**src/rtl/fetch_pc_unit.sv**
```systemverilog
// Instruction-fetch front end: program counter, instruction-memory address and IF/ID register.
// Optional perf counters (fetch_cnt, stall_cnt) exist only when IF_PERF_CNT_EN is defined.
module fetch_pc_unit #(
  parameter logic [31:0] RESET_PC    = 32'h0000_0000,
  parameter logic [31:0] FLUSH_INSTR = 32'h0000_0000,
  parameter int          CNT_WIDTH   = 32
) (
  input  logic                 clk,
  input  logic                 rst_n,
  input  logic                 freeze,
  input  logic                 branch_taken,
  input  logic [31:0]          branch_addr,
  output logic [31:0]          imem_addr,
  input  logic [31:0]          imem_instr,
  output logic [31:0]          if_id_pc,
  output logic [31:0]          if_id_instr,
  output logic                 if_id_valid
`ifdef IF_PERF_CNT_EN
  ,
  output logic [CNT_WIDTH-1:0] fetch_cnt,
  output logic [CNT_WIDTH-1:0] stall_cnt
`endif
);

  logic [31:0] pc_p0;
  logic [31:0] pc_plus4_p0;
  logic [31:0] branch_tgt_p0;
  logic [1:0]  unused_branch_lsb;
  logic [31:0] if_id_pc_p1;
  logic [31:0] if_id_instr_p1;
  logic        vld_p1;

  // Stage p0: program counter; branch targets are word-aligned by dropping the low bits
  assign pc_plus4_p0       = pc_p0 + 32'd4;
  assign branch_tgt_p0     = {branch_addr[31:2], 2'b00};
  assign unused_branch_lsb = branch_addr[1:0];
  assign imem_addr         = pc_p0;

  always_ff @(posedge clk or negedge rst_n) begin
    if (!rst_n) begin
      pc_p0 <= RESET_PC;
    end else if (branch_taken) begin
      pc_p0 <= branch_tgt_p0;
    end else if (!freeze) begin
      pc_p0 <= pc_plus4_p0;
    end
  end

  // Stage p1: IF/ID register; a redirect flushes the slot, a freeze holds it
  always_ff @(posedge clk or negedge rst_n) begin
    if (!rst_n) begin
      if_id_pc_p1    <= 32'h0000_0000;
      if_id_instr_p1 <= FLUSH_INSTR;
      vld_p1         <= 1'b0;
    end else if (branch_taken) begin
      if_id_pc_p1    <= 32'h0000_0000;
      if_id_instr_p1 <= FLUSH_INSTR;
      vld_p1         <= 1'b0;
    end else if (!freeze) begin
      if_id_pc_p1    <= pc_plus4_p0;
      if_id_instr_p1 <= imem_instr;
      vld_p1         <= 1'b1;
    end
  end

  assign if_id_pc    = if_id_pc_p1;
  assign if_id_instr = if_id_instr_p1;
  assign if_id_valid = vld_p1;

`ifdef IF_PERF_CNT_EN
  function automatic logic [CNT_WIDTH-1:0] sat_inc(input logic [CNT_WIDTH-1:0] v);
    return (&v) ? v : v + CNT_WIDTH'(1);
  endfunction

  logic [CNT_WIDTH-1:0] fetch_cnt_p1;
  logic [CNT_WIDTH-1:0] stall_cnt_p1;

  // Stage p1: perf counters, saturating at all-ones
  always_ff @(posedge clk or negedge rst_n) begin
    if (!rst_n) begin
      fetch_cnt_p1 <= '0;
      stall_cnt_p1 <= '0;
    end else if (!branch_taken) begin
      if (freeze) stall_cnt_p1 <= sat_inc(stall_cnt_p1);
      else        fetch_cnt_p1 <= sat_inc(fetch_cnt_p1);
    end
  end

  assign fetch_cnt = fetch_cnt_p1;
  assign stall_cnt = stall_cnt_p1;
`endif

endmodule

```
**config.mk**
```make
export PLATFORM = ihp-sg13g2
export DESIGN_NAME = fetch_pc_unit
export DESIGN_NICKNAME = d
export VERILOG_FILES = /design/src/rtl/fetch_pc_unit.sv
export SDC_FILE = /design/constraint.sdc
export NUM_CORES = 1
export LEC_CHECK = 0
export ABC_AREA = 0
export BUFFER_PORTS_ARGS = -buffer_cell sg13g2_buf_2
export CORE_MARGIN = 25
export CORE_UTILIZATION = 46
export CTS_CLUSTER_DIAMETER = 100
export DETAILED_ROUTE_END_ITERATION = 12
export PLACE_DENSITY = 0.82
export SLEW_MARGIN = 20
export SYNTH_ARGS = -nofsm -noshare
export SYNTH_HDL_FRONTEND = slang
export SYNTH_SLANG_ARGS = --single-unit
```
**constraint.sdc**
```tcl
create_clock -name clk -period 1.7 [get_ports clk]
set_input_delay 0.34 -clock clk [delete_from_list [all_inputs] [get_ports clk]]
set_output_delay 0.34 -clock clk [all_outputs]
set_load 0.02 [all_outputs]
```
# Word level (Yosys, flattened, before mapping)
# Index checks and enable logic that the tools add are counted.
[totals]
out_inout_bits = 97
regBits = 97
elab_cells = 13
[classes]
eq_ne = 1
n_mux = 7
addsub = 1
[op_table]
columns = ["cell", "n"]
rows = [
  ["$mux W32", 5],
  ["$add A32 B3 Y32 const B", 1],
  ["$mux W1", 2],
  ["$ne A2 B1 Y1 const B", 1],
]

# Logic depth before layout (Yosys ltp)
# Gate-level depths: netlist (run 1).
[logic_depth]
word_depth = 3
depth_mapped = 8
ltp_nobuf = 5

# Worst setup path before layout (run 1)
# Ideal clock, no wire load.
[synth_path]
kind = "reg2reg"
startpoint = "register pc_p0[2] (netlist: imem_addr[2])"
endpoint = "register if_id_pc_p1[30] (netlist: if_id_pc[30])"
setup_ns = 0.122
period_less_slack_ns = 1.401
arrival_time_ns = 1.279
path_buffers = 3
path_stages_with_launch = 9
required_time_ns = 1.578
slack_ns = 0.299
cell_sequence = "dfrbpq_1 -> buf_8 -> nand4_1 -> buf_4 -> nor4_2 -> buf_8 -> nand4_1 -> xor2_1 -> a21oi_2"
[synth_between]
elab_chain_cells = 3
[synth_rtl]
columns = ["item", "line_no", "source"]
rows = [
  ["from (decl)", "25", "logic [31:0] pc_p0;"],
  ["from (signal assigned)", "43", "pc_p0 <= branch_tgt_p0;"],
  ["from (signal assigned)", "45", "pc_p0 <= pc_plus4_p0;"],
  ["$add A32 B3 Y32", "34", "assign pc_plus4_p0 = pc_p0 + 32'd4;"],
  ["$mux W32", "59", "end else if (!freeze) begin"],
  ["$mux W32", "55", "end else if (branch_taken) begin"],
  ["to (signal assigned)", "60", "if_id_pc_p1 <= pc_plus4_p0;"],
  ["to (decl)", "29", "logic [31:0] if_id_pc_p1;"],
]
# Every way passes these cells. The select of a mux whose other input is x is not followed.
# A chain may end at the register's enable or synchronous reset.

# Worst setup path after layout (run 1)
[layout_path]
startpoint = "register pc_p0[16] (netlist: imem_addr[16])"
endpoint = "register if_id_pc_p1[24] (netlist: if_id_pc[24])"
# Same word-level chain as after synthesis.

==> results_dict.tcl, run 1 <==
set metrics [dict create \
    outcome "finished with violations" \
    violations "max-fanout violations" \
    cpPeakStageDelay_ps 330 \
    drv_slew 0 \
    ant_nets 0 \
    slowest_stage "nand4_1" \
    finalSetupViolations 0 \
    worstPathCellList "nand4_1 -> nor3_2 -> buf_1 -> nand3_1 -> xor2_1 -> a21oi_1" \
    area_delta_synth_final_pct 21.7 \
    overflow 0 \
    fin_setup_tns_ps 0 \
    synthMuxAreaShare 0 \
    clk_path_buf_depth 2 \
    dp_hpwl_um 17900 \
    setup.worst_path.start_class "flop" \
    slew_headroom 0.856 \
    core_um2 18700 \
    n_tap_cell 0 \
    whs_path_depth 3 \
    yosysSeqAreaShare 0.526 \
    cp-end-kind "flop" \
    final_core_util 0.571 \
    r2r_setup_slack_ps 150 \
    finalCritPeriodShare 0.910 \
    timing.fmax_ghz 0.646 \
    drc 0 \
    cts.clk_slew.worst_paths_ps 40 \
    min_from "branch_addr[14]" \
    clock_skew_ps 5.87 \
    netlist.area_leader.share 0.526 \
    grt_pass1_wl_um 32400 \
    drv_cap 0 \
    synth_seq_cells 94 \
    clk_latency_ps 340 \
    die_h_um 188 \
    synth.area.top_cells "dfrbpq_1 53%, nand2_1 9.6%, a21oi_1 6.2%" \
    postCtsSetupBuffers 0 \
    initial_utilization 0.469 \
    worstSetupPathType "reg -> reg" \
    numPortBuffers 160 \
    synth_compound_area_frac 0.118 \
    avgViaCountPerCell 6.07 \
    total_leakage_power_nw 561 \
    cts-root-buf "buf_4" \
    clock-sinks 94 \
    synthCells 534 \
    multi_input_area_um2 3630 \
    n_fill_cell 1025 \
    drt-total-wl_um 21600 \
    routabilityCongestion 0.568 \
    final_common_cell "buf_2" \
    post-route-min-period_ps 1550 \
    numCtsBuffers 17 \
    wl_metal3_um 10200 \
    syn_area_per_cell_um2 16.4 \
    worst_ep_required_time_ps 1910 \
    wl_metal2_um 10800 \
    fanout_violations 1 \
    dr_wl_metal4_um 494 \
    reg2reg_to "if_id_pc[24]$_DFFE_PN0P_" \
    critical_path_arrival_ps 1760 \
    crit_cells 6 \
    antenna_cells 0 \
    rsz0062_at_grt "false" \
    hold_end "imem_addr[14]$_DFFE_PN0P_" \
    worst_pin_slew_ps 362 \
    ff2ff_path_depth 6 \
    yosysTopAreaCell "dfrbpq_1" \
    drtPass1Iterations 4 \
    synth_comb_area_leader "simple AND/OR/NAND/NOR gates" \
    htree_levels 4 \
    hold_viol 0 \
    total_power_mw 5.11 \
    drive_gt1_frac 0.254 \
    nets 800 \
    routed.top_layer "Metal4" \
    cp_top_family "simple AND/OR/NAND/NOR gates" \
    hold_slack_ps 162 \
    worstHoldPathType "in -> reg" \
    die_x_um 188 \
    post_drt_wl_per_cell_um 29.4 \
    irDropWorstVdd_mv 9.81 \
    ys_warn_count 1 \
    rows 36 \
    critPathBufInv 1 \
    rr_startpoint "imem_addr[16]$_DFFE_PN0P_" \
    final_cell_mix "163 x buf_2, 116 x nand2_1, 94 x dfrbpq_1" \
    antenna_found_initial 0 \
    dieArea_um2 35300 \
    cp_max_fo 8 \
    grt_usage 0.0813 \
    synth-xor-area-share 0.0862 \
    grt_start_max_net_pins 17 \
    cts_tree "done" \
    drtIter0Drc 297 \
    grt_pass1_vias 4561 \
    pwr_density_cell_nw_per_um2 479 \
    synth_area_um2 8750 \
    io_pins 165 \
    num_vias 4444 \
    ys_types 30 \
    synthSimpleGateAreaFrac 0.209 \
    seqCellArea_um2 4600 \
]
-- worst register-to-register path, delay by kind of cell (launching register included) --
| family | cells | stage delay, ps |
|---|---|---|
| flops | 1 | 260 |
| xor+xnor | 1 | 130 |
| simple gates | 3 | 770 |
| buf+inv | 1 | 180 |
| compound gates | 1 | 80 |
-- per-layer routing --
metal | track usage | vias to the layer above
Metal1 | - | 2260
Metal2 | 0.196 | 2065
Metal3 | 0.135 | 119
Metal4 | 0 | 0
Metal5 | 0 | -
-- what timing repair did --
action / in CTS / in global routing
hold buffers: 0 / 0
gates resized for setup: 0 / 1
setup endpoints to repair: 0 / 3
-- Yosys cell counts (all sizes together) --
cell type,number
a22oi,1
or4,2
nor2,29
tielo,1
nand4,17
a21o,4
buf,50
nor3,11
and4,4
xor2,24
o21ai,44
a21oi,61
and3,3
nor4,8
dfrbpq,94
a221oi,1
inv,8
nand3,18
nand2b,2
or2,2
nand2,116
and2,3
nor2b,3
xnor2,28
-- metrics by stage --
step	std cells	worst slack [ps]	area (um2)
2_1_floorplan	535	299	8760
3_3_place_gp	713	213	10300
3_5_place_dp	713	188	10300
4_1_cts	732	162	10700
5_1_grt	732	48.7	10700
6_report	732	152	10700
-- kinds of logic after synthesis --
family          after synthesis
buf+inv                      58
simple gates                218
xor+xnor                     52
other cells                   1
compound gates              111
flops                        94
-- worst max-delay path by stage --
stage	startpoint	endpoint	slack (ps)
floorplan	imem_addr[2]$_DFFE_PN0P_	if_id_pc[30]$_DFFE_PN0P_	300
finish	imem_addr[16]$_DFFE_PN0P_	if_id_pc[24]$_DFFE_PN0P_	150
CTS	imem_addr[4]$_DFFE_PN0P_	imem_addr[25]$_DFFE_PN0P_	160
global route	imem_addr[4]$_DFFE_PN0P_	if_id_pc[19]$_DFFE_PN0P_	50
global placement	imem_addr[4]$_DFFE_PN0P_	imem_addr[28]$_DFFE_PN0P_	210
detailed placement	imem_addr[16]$_DFFE_PN0P_	if_id_pc[24]$_DFFE_PN0P_	190
-- sequential cells by signal, indices dropped and copies added (netlist names) --
| name | flops |
|---|---|
| if_id_valid | 1 |
| if_id_pc | 31 |
| if_id_instr | 32 |
| imem_addr | 30 |
-- cell type report --
type,count,share of cell area
flip-flops and latches,94,0.432
clock inverters,2,0.00102
inverters,8,0.00409
multi-input cells,381,0.340
repair buffers,228,0.185
clock buffers,17,0.0368
tie cells,2,0.00136
-- report_power, final --
group	switching [mW]	internal (mW)
Clock	0.529	0.714
Combinational	0.362	0.242
Sequential	0.100	3.16
No activity file was read; power rests on OpenSTA's default activity.
==> run 2, diff against run 1 <==
PLACE_DENSITY = 0.85   (was 0.82)
clock period = 1.41 ns   (was 1.7 ns; I/O delays follow)
==> results_dict.tcl, run 2 (synthesis results as in run 1) <==
set metrics [dict create \
    critPathBufInv 2 \
    drv_cap 0 \
    rsz0062_at_grt "true" \
    cpPeakStageDelay_ps 210 \
    violations "max-fanout violations" \
    finalSetupViolations 0 \
    slowest_stage "nand4_1" \
    slew_headroom 0.879 \
    cp_top_family "simple AND/OR/NAND/NOR gates" \
    total_leakage_power_nw 546 \
    htree_levels 4 \
    dr_wl_metal4_um 922 \
    n_tap_cell 0 \
    dp_hpwl_um 17800 \
    clock_skew_ps 3.05 \
    critical_path_arrival_ps 1610 \
    outcome "finished with violations" \
    post-route-min-period_ps 1410 \
    wl_metal3_um 10100 \
    cts_tree "done" \
    cts.clk_slew.worst_paths_ps 40 \
    largest_register_ffs 32 \
    worstSetupPathType "reg -> reg" \
    num_vias 4522 \
    overflow 0 \
    routabilityCongestion 0.591 \
    drtIter0Drc 263 \
    post_drt_wl_per_cell_um 28.4 \
    worstHoldPathType "in -> reg" \
    pwr_density_cell_nw_per_um2 560 \
    initial_utilization 0.469 \
    clk_path_buf_depth 2 \
    hold_viol 0 \
    die_x_um 188 \
    drv_slew 0 \
    grt_pass1_vias 4583 \
    rows 36 \
    grt_pass1_wl_um 32200 \
    timing.fmax_ghz 0.711 \
    avgViaCountPerCell 5.94 \
    drive_gt1_frac 0.276 \
    clk_latency_ps 330 \
    worst_pin_slew_ps 304 \
    fin_setup_tns_ps 0 \
    cp-end-kind "flop" \
    worst_ep_required_time_ps 1610 \
    final_common_cell "buf_2" \
    die_h_um 188 \
    grt_start_max_net_pins 17 \
    dieArea_um2 35300 \
    clock-sinks 94 \
    antenna_found_initial 0 \
    area_delta_synth_final_pct 25.6 \
    finalCritPeriodShare 0.998 \
    drtPass1Iterations 4 \
    grt_usage 0.0799 \
    ant_nets 0 \
    wl_metal2_um 10600 \
    cp_max_fo 5 \
    drc 0 \
    worstPathCellList "nand4_1 -> buf_8 -> nor4_2 -> buf_2 -> nand4_1 -> xor2_1 -> o21ai_1" \
    io_pins 165 \
    irDropWorstVdd_mv 14.1 \
    final_core_util 0.589 \
    numCtsBuffers 17 \
    cp_common_cell "nand4_1" \
    final_cell_mix "172 x buf_2, 115 x nand2_1, 91 x dfrbpq_1" \
    cts-root-buf "buf_4" \
    core_um2 18700 \
    nets 829 \
    fanout_violations 1 \
    drt-total-wl_um 21600 \
    antenna_cells 0 \
    setup.worst_path.start_class "flop" \
    numPortBuffers 160 \
]
-- run 2: changes by cell type in the layout (fill, tap and decap cells not counted), sizes merged --
cell  delta
buf     +29
-- run 2: where the power goes --
group	switching [mW]	internal (mW)
clock network	0.621	0.860
logic	0.459	0.306
registers	0.104	3.81
total	1.18	4.98
-- run 2: worst min-delay path: stages --
cell	delay, ps
buf_2	60
nand2_1	40
o21ai_1	40
-- run 2: repair_timing --
action / 4_1_cts / 5_1_grt
endpoints found under the setup margin: 3 / 21
setup buffers: 1 / 9
pin swaps: 2 / 7
gates cloned: 0 / 0
gates resized for setup: 1 / 18
hold buffers: 0 / 0
-- run 2: path summary, 6_finish.rpt --
check / startpoint / endpoint / slack [ps] / cells after the start
worst max register to register: imem_addr[5]$_DFFE_PN0P_ / imem_addr[16]$_DFFE_PN0P_ / 3 / 7
max in group asynchronous: rst_n / imem_addr[12]$_DFFE_PN0P_ / 720 / 3
min in group asynchronous: rst_n / imem_addr[6]$_DFFE_PN0P_ / 320 / 2
worst max-delay path: imem_addr[5]$_DFFE_PN0P_ / imem_addr[16]$_DFFE_PN0P_ / 3 / 7
worst min register to register: if_id_instr[26]$_DFFE_PN0P_ / if_id_instr[26]$_DFFE_PN0P_ / 300 / 2
worst min-delay path: branch_addr[2] / imem_addr[2]$_DFFE_PN0P_ / 110 / 3
-- run 2: per-layer routing --
metal / GRT usage / share of wire
Metal5: 0 / 0
Metal4: 0.00359 / 0.043
Metal3: 0.133 / 0.47
Metal2: 0.189 / 0.49
-- run 2: per-stage QoR --
stage               power, mW  setup slack, ps  instance area [um2]  instances  hold WS, ps
floorplan                4.35             9.05                 8760        535          334
global placement         4.68             15.1                10400        733          286
detailed placement       4.71            -22.3                10400        733          291
CTS                      6.20             16.2                10800        753         90.0
global route             6.39            -38.7                11000        761         75.9
finish                   6.16             2.69                11000        761          108
-- run 2: area by class of cell --
type | count | area [um2]
fill | 996 | 7680
sequential | 94 | 4610
multi-input combinational | 381 | 3680
timing repair buffer | 257 | 2250
clock buffer | 17 | 392
inverter | 8 | 43.5
tie | 2 | 14.5
clock inverter | 2 | 10.9
